`src/rtl/pc_fetch_pkg.sv`:
```
// Shared types and constants for the PC/fetch sequencer of the accumulator processor.
package pc_fetch_pkg;

    localparam int PC_W = 16;
    localparam logic [PC_W-1:0] DEFAULT_RESET_VECTOR = 16'h0000;
    localparam logic [PC_W-1:0] INSTR_STEP = 16'd2;

    typedef enum logic [1:0] {
        S_BOOT  = 2'b00,
        S_FETCH = 2'b01,
        S_ISSUE = 2'b10
    } fetch_state_e;

    // Round a branch target down to an instruction boundary.
    function automatic logic [PC_W-1:0] force_even(input logic [PC_W-1:0] target);
        return target & ~(INSTR_STEP - 16'd1);
    endfunction

endpackage

```
`src/rtl/pc_fetch_unit_fetch_timeout_ctr.sv`:
```
// Counts consecutive unacknowledged fetch cycles; raises a sticky flag at LIMIT.
module fetch_timeout_ctr #(
    parameter int unsigned LIMIT = 8
) (
    input  logic CLK,
    input  logic RST_N,
    input  logic clr,
    input  logic en,
    output logic tc,
    output logic flag
);

    localparam logic [7:0] LIMIT_C = 8'(LIMIT);

    logic [7:0] cnt_r;
    logic [7:0] cnt_nxt_s;
    logic       flag_r;
    logic       flag_nxt_s;

    assign tc   = (cnt_r == LIMIT_C);
    assign flag = flag_r;

    // Next count saturates at LIMIT; the flag latches on the edge the count reaches it.
    always_comb begin
        cnt_nxt_s  = cnt_r;
        flag_nxt_s = flag_r;
        if (clr) begin
            cnt_nxt_s = 8'd0;
        end else if (en && !tc) begin
            cnt_nxt_s = cnt_r + 8'd1;
        end else begin
            cnt_nxt_s = cnt_r;
        end
        if (!clr && en && (cnt_r == (LIMIT_C - 8'd1))) begin
            flag_nxt_s = 1'b1;
        end else begin
            flag_nxt_s = flag_r;
        end
    end

    // Counter and sticky flag registers.
    always_ff @(posedge CLK or negedge RST_N) begin
        if (!RST_N) begin
            cnt_r  <= 8'd0;
            flag_r <= 1'b0;
        end else begin
            cnt_r  <= cnt_nxt_s;
            flag_r <= flag_nxt_s;
        end
    end

endmodule

```
`src/rtl/pc_fetch_unit.sv`:
```
// PC holder and instruction fetch sequencer (BOOT -> FETCH -> ISSUE).
// Optional macro BRANCH_ALIGN_CHECK_EN: evens odd branch targets and adds sticky MISALIGN.
module pc_fetch_unit
    import pc_fetch_pkg::*;
#(
    parameter logic [15:0] RESET_VECTOR = DEFAULT_RESET_VECTOR,
    parameter int unsigned ACK_TIMEOUT  = 8
) (
    input  logic        CLK,
    input  logic        RST_N,
    output logic [15:0] PC,
    input  logic [15:0] PCPLUS2,
    output logic        IMEM_REQ,
    output logic [15:0] IMEM_ADDR,
    input  logic        IMEM_ACK,
    input  logic [15:0] IMEM_DATA,
    output logic [15:0] IR,
    output logic        IR_VALID,
    input  logic        IR_TAKEN,
    input  logic        STALL,
    input  logic        REDIRECT,
    input  logic [15:0] REDIRECT_PC,
    output logic        FETCH_ERR
`ifdef BRANCH_ALIGN_CHECK_EN
    ,
    output logic        MISALIGN
`endif
);

    fetch_state_e state_r;
    fetch_state_e state_nxt_s;
    logic [15:0]  pc_r;
    logic [15:0]  pc_nxt_s;
    logic [15:0]  ir_r;
    logic [15:0]  ir_nxt_s;
    logic         ir_valid_r;
    logic         ir_valid_nxt_s;
    logic         req_r;
    logic         req_nxt_s;
    logic         redir_pend_r;
    logic         redir_pend_nxt_s;
    logic [15:0]  redir_pc_r;
    logic [15:0]  redir_pc_nxt_s;
    logic [15:0]  redir_tgt_s;
    logic         ack_s;
    logic         to_en_s;
    logic         to_clr_s;
    logic         timeout_tc_unused_s;

`ifdef BRANCH_ALIGN_CHECK_EN
    logic misalign_r;

    assign redir_tgt_s = force_even(REDIRECT_PC);
    assign MISALIGN    = misalign_r;

    // Sticky record of any odd branch target accepted by the latch.
    always_ff @(posedge CLK or negedge RST_N) begin
        if (!RST_N) begin
            misalign_r <= 1'b0;
        end else begin
            misalign_r <= misalign_r | (REDIRECT && (state_r != S_BOOT) && REDIRECT_PC[0]);
        end
    end
`else
    assign redir_tgt_s = REDIRECT_PC;
`endif

    // An ACK only counts while a request is actually on the bus.
    assign ack_s     = (state_r == S_FETCH) && req_r && IMEM_ACK;
    assign to_en_s   = (state_r == S_FETCH) && req_r && !IMEM_ACK;
    assign to_clr_s  = (state_r != S_FETCH) || ack_s;

    assign PC        = pc_r;
    assign IMEM_ADDR = pc_r;
    assign IMEM_REQ  = req_r;
    assign IR        = ir_r;
    assign IR_VALID  = ir_valid_r;

    fetch_timeout_ctr #(
        .LIMIT (ACK_TIMEOUT)
    ) u_timeout (
        .CLK   (CLK),
        .RST_N (RST_N),
        .clr   (to_clr_s),
        .en    (to_en_s),
        .tc    (timeout_tc_unused_s),
        .flag  (FETCH_ERR)
    );

    // Next-state, PC selection, IR capture and redirect latch.
    always_comb begin
        state_nxt_s      = state_r;
        pc_nxt_s         = pc_r;
        ir_nxt_s         = ir_r;
        ir_valid_nxt_s   = ir_valid_r;
        req_nxt_s        = req_r;
        redir_pend_nxt_s = redir_pend_r;
        redir_pc_nxt_s   = redir_pc_r;

        if (REDIRECT && (state_r != S_BOOT)) begin
            redir_pend_nxt_s = 1'b1;
            redir_pc_nxt_s   = redir_tgt_s;
        end else begin
            redir_pend_nxt_s = redir_pend_r;
            redir_pc_nxt_s   = redir_pc_r;
        end

        case (state_r)
            S_BOOT: begin
                state_nxt_s = S_FETCH;
                req_nxt_s   = 1'b1;
            end
            S_FETCH: begin
                if (ack_s) begin
                    req_nxt_s = 1'b0;
                    if (redir_pend_r) begin
                        // Stale fetch: drop the data and refetch from the target after a settle cycle.
                        pc_nxt_s         = REDIRECT ? redir_tgt_s : redir_pc_r;
                        redir_pend_nxt_s = 1'b0;
                    end else begin
                        ir_nxt_s       = IMEM_DATA;
                        ir_valid_nxt_s = 1'b1;
                        state_nxt_s    = S_ISSUE;
                    end
                end else begin
                    req_nxt_s = 1'b1;
                end
            end
            S_ISSUE: begin
                if (IR_TAKEN && !STALL) begin
                    ir_valid_nxt_s   = 1'b0;
                    state_nxt_s      = S_FETCH;
                    req_nxt_s        = 1'b1;
                    redir_pend_nxt_s = 1'b0;
                    if (REDIRECT) begin
                        pc_nxt_s = redir_tgt_s;
                    end else if (redir_pend_r) begin
                        pc_nxt_s = redir_pc_r;
                    end else begin
                        pc_nxt_s = PCPLUS2;
                    end
                end else begin
                    state_nxt_s = S_ISSUE;
                end
            end
            default: begin
                state_nxt_s      = S_BOOT;
                req_nxt_s        = 1'b0;
                ir_valid_nxt_s   = 1'b0;
                redir_pend_nxt_s = 1'b0;
            end
        endcase
    end

    // Architectural state registers.
    always_ff @(posedge CLK or negedge RST_N) begin
        if (!RST_N) begin
            state_r      <= S_BOOT;
            pc_r         <= RESET_VECTOR;
            ir_r         <= 16'h0000;
            ir_valid_r   <= 1'b0;
            req_r        <= 1'b0;
            redir_pend_r <= 1'b0;
            redir_pc_r   <= 16'h0000;
        end else begin
            state_r      <= state_nxt_s;
            pc_r         <= pc_nxt_s;
            ir_r         <= ir_nxt_s;
            ir_valid_r   <= ir_valid_nxt_s;
            req_r        <= req_nxt_s;
            redir_pend_r <= redir_pend_nxt_s;
            redir_pc_r   <= redir_pc_nxt_s;
        end
    end

endmodule
```
`config.mk`:
```
export PLATFORM = asap7
export DESIGN_NAME = pc_fetch_unit
export DESIGN_NICKNAME = d
export VERILOG_FILES = /design/src/rtl/pc_fetch_pkg.sv /design/src/rtl/pc_fetch_unit_fetch_timeout_ctr.sv /design/src/rtl/pc_fetch_unit.sv
export SDC_FILE = /design/constraint.sdc
export NUM_CORES = 1
export LEC_CHECK = 0
export BUFFER_PORTS_ARGS = -buffer_cell BUFx4_ASAP7_75t_R
export CORE_MARGIN = 1
export CORE_UTILIZATION = 32
export CORNER = TC
export DETAILED_ROUTE_END_ITERATION = 12
export GPL_ROUTABILITY_DRIVEN = 0
export PLACE_DENSITY = 0.52
export SKIP_CTS_REPAIR_TIMING = 1
export SLEW_MARGIN = 20
export SYNTH_ARGS = -nofsm -noshare
export SYNTH_HDL_FRONTEND = slang
export SYNTH_SLANG_ARGS = --single-unit
```
`constraint.sdc`:
```
# times in ps, capacitances in fF
create_clock -name CLK -period 418 [get_ports CLK]
set_input_delay 41.8 -clock CLK [delete_from_list [all_inputs] [get_ports CLK]]
set_output_delay 41.8 -clock CLK [all_outputs]
set_load 1 [all_outputs]
```
Yosys cells after proc, flatten, opt, wreduce, memory -nomap -nowiden --
Cells that the tools add are included.
Word-level totals: flip-flop bits (word level) 62, input port bits 54, output and inout port bits 51, word-level logic and storage cells 67
Cells by class: add/subtract/negate cells 1, equal/unequal tests 9, multiplexer cells 25, bitwise logic cells 2, reduce and logical (&&, ||, !) cells 21
Operator list (number):
- 16-bit two-way mux | 6
- 16-bit one-hot mux with 2 select lines | 1
- 8-bit two-way mux | 2
- 1-bit two-way mux | 9
- 1-bit one-hot mux with 3 select lines | 3
- 8-bit by 1-bit adder with 8-bit output (second input constant) | 1
- 8-bit by 3-bit == test with 1-bit output (second input constant) | 1
- 8-bit by 4-bit == test with 1-bit output (second input constant) | 1
- 1-bit logical AND | 8
- 2-bit != test (second input constant) | 4
- 4-bit AND reduction | 2
- 2-bit two-way mux | 3
- 2-bit one-hot mux with 3 select lines | 1
- 2-bit nonzero test | 3
- 1-bit zero test | 4
- 3-bit AND reduction | 1
- 2-bit by 1-bit == test with 1-bit output (second input constant) | 1
- 2-bit == test (second input constant) | 1
- 2-bit zero test | 1
- 2-bit by 1-bit != test with 1-bit output (second input constant) | 1
- 1-bit inverter | 2
- 2-bit AND reduction | 1
- 1-bit logical OR | 1

Depth between registers and ports, before layout --
Gate-level depths: netlist of run 1.
word-level depth 7, mapped depth 6

Modules after synthesis --
A second synthesis of run 1 with hierarchy kept.
Unflattened totals: cell total of the unflattened synthesis 361, area, all modules 50.491 µm²
Modules (own cells, without submodules):
- pc_fetch_unit | times used 1, cells an instance 317, area an instance 43.827 µm², seq. area each 20.091 µm²
- fetch_timeout_ctr | times used 1, cells an instance 44, area an instance 6.663 µm², seq. area each 3.412 µm²

Worst setup path before layout of run 1 --
No wires, ideal clock.
path kind reg2reg, from reg state_r[1], to reg pc_r[7] (netlist: IMEM_ADDR[7]), data arrival time 228.2 ps, required time 395.8 ps, slack 167.6 ps, stages on the path, launching flop included 6, path buffers 1, period minus slack after synthesis 250.4 ps, path through DFFASRHQNx1 INVx2 AND4x1 OR2x2 BUFx3 AO32x1
Between the ends: cells in the longest elaborated chain, start to end 5
RTL lines:
- start, declared | RTL line pc_fetch_unit.sv:30 | fetch_state_e state_r;
- start signal, assigned | RTL line pc_fetch_unit.sv:166 | state_r <= state_nxt_s;
- 2-bit by 1-bit == test with 1-bit output | RTL line pc_fetch_unit.sv:69, pc_fetch_unit.sv:108
- 1-bit logical AND (2 in series) | RTL line pc_fetch_unit.sv:69 | assign ack_s = (state_r == S_FETCH) && req_r && IMEM_ACK;
- 2-bit != test (no source line)
- 4-bit AND reduction (no source line)
- end signal, assigned | RTL line pc_fetch_unit.sv:167 | pc_r <= pc_nxt_s;
- end, declared | RTL line pc_fetch_unit.sv:32 | logic [15:0] pc_r;
Parallel ways exist; a longest one is shown, timed or not. A chain may end at the register's enable or synchronous reset.

Worst setup path after layout of run 1 --
from reg state_r[1], to reg pc_r[5] (netlist: IMEM_ADDR[5])
Same word-level chain as after synthesis.

==> impl_metrics.toml, run 1 <==
[global_route]
grt_use_total = 0.0698
grt_pass1_vias = 3415
gr-total-overflow = 0
grt_start_max_net_pins = 63
grt_pass1_wl_um = 1710

[sta]
finalSetupViolCount = 0
setup_tns_ps = 0
fin_skew_ps = 3.31
tightest_slew_ps = 167
rsz0062_at_grt = "false"
period_needed_ps = 302
hold_viol = 0
min_period_over_period = 0.722
whs_ps = 2.13
relSlewSlack = 0.478
slew_violations = 0
fmax_ghz = 3.31

[setup_path]
rr_startpoint = "state_r[1]$_DFFE_PN0P_"
cp.required_ps = 473
critPathKind = "reg -> reg"
crit_fanout = 18
critPathLaunchType = "flop"
end_kind = "flop"
worst_ep_arrival_time_ps = 357
r2r_cells = 4
r2r_slack_ps = 116
rr_endpoint = "IMEM_ADDR[5]$_DFFE_PN0P_"

[clock_network]
clk_pin_slew_ps = 20
cts-root-buf = "BUFx4"
cts.sinks = 62
clk_latency_ps = 62
cts_max_path_buffers = 2
cts_tree = "done"
cts-buffers-inserted = 9
htreeDepth = 3

[placed_design]
portBuffers = 104
dp_hpwl_um = 773

[route]
wl_um = 1110
viasPerCell = 6.23
final_antenna_net_count = 0
via_count = 3615
drc = 0
first_pass_iters = 4
drt_iter0_markers = 95
wl_per_cell_um = 1.91

[status]
status = "completed"

[floorplanning]
dieArea_um2 = 203
io_pins = 105
initial_core_util = 0.323
rows = 45
core_area_um2 = 148
die_h_um = 14.2
die_w_um = 14.2

[worst_hold_path]
hp-class = "in -> async"

[power]
p_sw_mw = 0.287
power_frac_clock = 0.185
p_int_mw = 0.604
seqPwrFrac = 0.334
power.density_nw_per_um2 = 14000
switching_share = 0.322
power.share.combinational = 0.482
cellLeakagePower_nw = 45.2
peakVddDrop_uv = 2800
p_total_mw = 0.891

[cells_and_area]
final_common_cell = "BUFx4"
nets = 539
final_layout_size_suffix_gt1_frac = 0.418
num_antenna_cells = 0
syn_to_final_growth_pct = 32.8
final_cell_mix = "BUFx4, DFFASRHQNx1, TIEHIx1, INVx1"

[logic_synthesis]
ys_seq_area_frac = 0.491
synth_area_per_cell_um2 = 0.140
synth_warnings = 1
syn_area_um2 = 47.9
ys_ff_latch = 62
synth_cell_types = 30
synthCells = 341

[job]
max_cap_viol_count = 0
[worst max-delay path by stage]
stage / start / end / slack [ps] / depth (start not counted)
after floorplan: state_r[1]$_DFFE_PN0P_ / IMEM_ADDR[7]$_DFFE_PN0P_ / 168 / 5
after global placement: state_r[1]$_DFFE_PN0P_ / IMEM_ADDR[2]$_DFFE_PN0P_ / 124 / 4
after detailed placement: state_r[1]$_DFFE_PN0P_ / IMEM_ADDR[5]$_DFFE_PN0P_ / 121 / 4
after CTS: state_r[1]$_DFFE_PN0P_ / IMEM_ADDR[5]$_DFFE_PN0P_ / 117 / 4
after global routing: state_r[1]$_DFFE_PN0P_ / IMEM_ADDR[5]$_DFFE_PN0P_ / 102 / 4
final: state_r[1]$_DFFE_PN0P_ / IMEM_ADDR[5]$_DFFE_PN0P_ / 116 / 4
[synthesized netlist by cell type, drive strengths merged]
library cell / instances / area share
AND3: 9 / 0.017
OR5: 3 / 0.0073
AND4: 2 / 0.0043
AO221: 16 / 0.049
BUF: 35 / 0.057
TIEHI: 1 / 0.00091
OA21: 35 / 0.075
OAI21: 5 / 0.012
AOI21: 1 / 0.0024
AND2: 35 / 0.064
AO211: 1 / 0.0049
AO31: 1 / 0.0049
AND5: 3 / 0.011
AO32: 17 / 0.041
OR4: 2 / 0.0043
NOR3: 1 / 0.0033
DFFASRHQN: 62 / 0.49
INV: 62 / 0.058
NAND2: 18 / 0.033
XOR2: 1 / 0.0033
AO21: 21 / 0.038
OR2: 2 / 0.0037
OA211: 1 / 0.0024
OR3: 7 / 0.013
[cell families after synthesis]
logic type,share of synthesized area
AO/OA/AOI/OAI,0.230
buffers and inverters,0.114
AND/OR/NAND/NOR,0.160
flip-flops,0.491
XOR/XNOR,0.00335
other,0.000914
[metrics by stage]
step | std cells | util | cell area (µm²) | worst slack, ps
2_1_floorplan | 402 | - | 50.5 | 168
3_3_place_gp | 564 | 0.414 | 61.3 | 124
3_5_place_dp | 564 | 0.414 | 61.3 | 121
4_1_cts | 580 | 0.429 | 63.6 | 117
5_1_grt | 580 | 0.429 | 63.6 | 102
6_report | 580 | 0.429 | 63.6 | 116
[power groups by stage]
stage               Combinational [mW]  Sequential (mW)  Clock [mW]
finish                           0.430            0.297       0.165
CTS                              0.436            0.298       0.168
floorplan                        0.306            0.296           0
global placement                 0.432            0.302           0
detailed placement               0.434            0.303           0
global route                     0.455            0.301       0.175
[critical path: stages, from the launching register on]
cell,delay [ps]
DFFASRHQNx1,89
INVx2,34
AO211x2,60
OAI21x1,58
AO32x1,50
[routing by layer]
metal	GRT usage	up-vias	wire length [µm]
M1	-	1364	-
M3	0.134	184	526
M4	0.0206	80	79
M6	0	0	0
M5	0.0358	0	70
M2	0.154	1987	432
M7	0	-	0
[state kept, by name, indices dropped and copies added (netlist names)]
signal	flops
state_r	2
u_timeout.cnt_r	8
IMEM_REQ	1
IR_VALID	1
redir_pend_r	1
redir_pc_r	16
u_timeout.flag	1
IMEM_ADDR	16
IR	16
[cell type report]
type / count / area (µm²)
sequential: 62 / 23.5
timing repair buffer: 107 / 10.9
tie: 62 / 2.71
clock buffer: 16 / 2.26
inverter: 62 / 2.77
fill: 780 / 84.7
multi-input combinational: 181 / 18.9
tap: 90 / 2.62
No activity file was read; power rests on OpenSTA's default activity.
==> inputs of run 2 (changes only) <==
--- a/config.mk
+++ b/config.mk
@@ -11,7 +11,7 @@
 export CORNER = TC
 export DETAILED_ROUTE_END_ITERATION = 12
 export GPL_ROUTABILITY_DRIVEN = 0
-export PLACE_DENSITY = 0.52
+export PLACE_DENSITY = 0.54
 export SKIP_CTS_REPAIR_TIMING = 1
 export SLEW_MARGIN = 20
 export SYNTH_ARGS = -nofsm -noshare
==> constraint.sdc (replaced) <==
# times in ps, capacitances in fF
create_clock -name CLK -period 269 [get_ports CLK]
set_input_delay 26.9 -clock CLK [delete_from_list [all_inputs] [get_ports CLK]]
set_output_delay 26.9 -clock CLK [all_outputs]
set_load 1 [all_outputs]
==> run 2 against run 1 <==
Effect of this change: die area unchanged; clock power up 42%; largest power group unchanged; first-iteration DRC count down 20%; critical path depth unchanged; critical endpoint unchanged; final cell count up 4.3%.
==> impl_metrics.toml, run 2 (synthesis gave the netlist of run 1 again) <==
[status]
status = "completed"

[sta]
hold_viol = 0
min_period_over_period = 0.974
fmax_ghz = 3.82
finalWorstSetupSlack_ps = 7.12
slew_violations = 0
period_needed_ps = 262
finalSetupViolCount = 0
setup_tns_ps = 0
rsz0062_at_grt = "false"
fin_skew_ps = 3.71
tightest_slew_ps = 155
relSlewSlack = 0.517

[setup_path]
worst_ep_arrival_time_ps = 305
path_cells = "INVx2 -> AND3x1 -> OAI21x1 -> AO32x1"
critPathKind = "reg -> reg"
r2r_slack_ps = 7
crit_fanout = 16
cp.required_ps = 312
critPathLaunchType = "flop"
end_kind = "flop"
path_buf_inv = 1
crit_cells = 4
slowest_stage = "DFFASRHQNx1"
cpPeakStageDelay_ps = 87
crit_family = "compound AO/OA/AOI/OAI gates"
r2r_cells = 4

[floorplanning]
io_pins = 105
dieArea_um2 = 203
die_h_um = 14.2
die_w_um = 14.2
initial_core_util = 0.323
core_area_um2 = 148
rows = 45

[route]
drc = 0
via_count = 3800
first_pass_iters = 4
wl_m3_um = 533
drt_iter0_markers = 76
final_antenna_net_count = 0
wl_um = 1120
wl_per_cell_um = 1.84
m2_length_um = 411
viasPerCell = 6.28
route.m4.wl_um = 85

[job]
max_cap_viol_count = 0

[clock_network]
cts_tree = "done"
cts_max_path_buffers = 2
cts-buffers-inserted = 9
cts-root-buf = "BUFx4"
cts.sinks = 62
htreeDepth = 3
clk_pin_slew_ps = 22
clk_latency_ps = 62

[cells_and_area]
final_cell_count_no_fill = 605
final_common_cell = "BUFx4"
final_core_util = 0.441
final_layout_size_suffix_gt1_frac = 0.449
nFillCells = 796
nets = 564
final_cell_mix = "BUFx4, DFFASRHQNx1, TIEHIx1, INVx1"
syn_to_final_growth_pct = 36.7
num_antenna_cells = 0

[global_route]
gr-total-overflow = 0
use_m3 = 0.133
grt_start_max_net_pins = 63
grt_pass1_vias = 3579
grt_pass1_wl_um = 1710
use_m2 = 0.147
grt_use_total = 0.0692
gr-max-usage-layer = "M2"
use_m4 = 0.0200

[power]
switching_share = 0.327
cellLeakagePower_nw = 47.4
power.density_nw_per_um2 = 21300
p_int_mw = 0.937
seqPwrFrac = 0.326
power_frac_clock = 0.168
power.share.combinational = 0.506
peakVddDrop_uv = 3410
p_sw_mw = 0.455
p_total_mw = 1.39

[placed_design]
portBuffers = 104
pre_cts_slack_ps = -0.543
dpl.cell_count = 572
dp_hpwl_um = 783

[worst_hold_path]
hp-class = "in -> async"
run 2: cell types whose count changed in the layout (fill, tap and decap cells not counted), sizes merged:
| cell | before | now |
|---|---|---|
| INV | 62 | 63 |
| BUF | 123 | 147 |
run 2: path summary, 6_finish.rpt:
kind,startpoint,endpoint
max in group asynchronous,RST_N,IR[3]$_DFFE_PN0P_
min in group CLK,IMEM_DATA[7],IR[7]$_DFFE_PN0P_
setup / recovery,state_r[0]$_DFFE_PN0P_,IMEM_ADDR[5]$_DFFE_PN0P_
hold reg to reg,u_timeout.flag$_DFFE_PN0P_,u_timeout.flag$_DFFE_PN0P_
setup reg to reg,state_r[0]$_DFFE_PN0P_,IMEM_ADDR[5]$_DFFE_PN0P_
hold / removal,RST_N,redir_pc_r[6]$_DFFE_PN0P_
run 2: power by group through the flow:
| stage | registers, mW | logic, mW | clock network, mW |
|---|---|---|---|
| floorplan | 0.460 | 0.475 | 0 |
| global placement | 0.461 | 0.702 | 0 |
| detailed placement | 0.462 | 0.705 | 0 |
| CTS | 0.455 | 0.707 | 0.238 |
| global route | 0.460 | 0.741 | 0.249 |
| finish | 0.454 | 0.705 | 0.234 |
run 2: routing by layer:
metal  part of all wire  vias to the layer above
M1                    -                     1414
M2                 0.37                     2080
M3                 0.48                      208
M4                0.076                       98
M5                0.074                        0
M6                    0                        0
M7                    0                        -
run 2: metrics by stage:
step / cell area, µm² / hold WS [ps]
floorplan: 50.5 / 5.74
global placement: 62.2 / 62.6
detailed placement: 62.2 / 62.4
CTS: 64.2 / -9.31
global route: 65.4 / 1.23
finish: 65.4 / 5.00
run 2: area by class of cell:
class	count	area [µm²]	share of cell area
flip-flops and latches	62	23.5	0.359
repair buffers	132	12.9	0.198
clock inverters	1	0.0729	0.00111
clock buffers	15	1.95	0.0299
well taps	90	2.62	0.0401
tie cells	62	2.71	0.0414
inverters	62	2.77	0.0423
multi-input cells	181	18.9	0.288
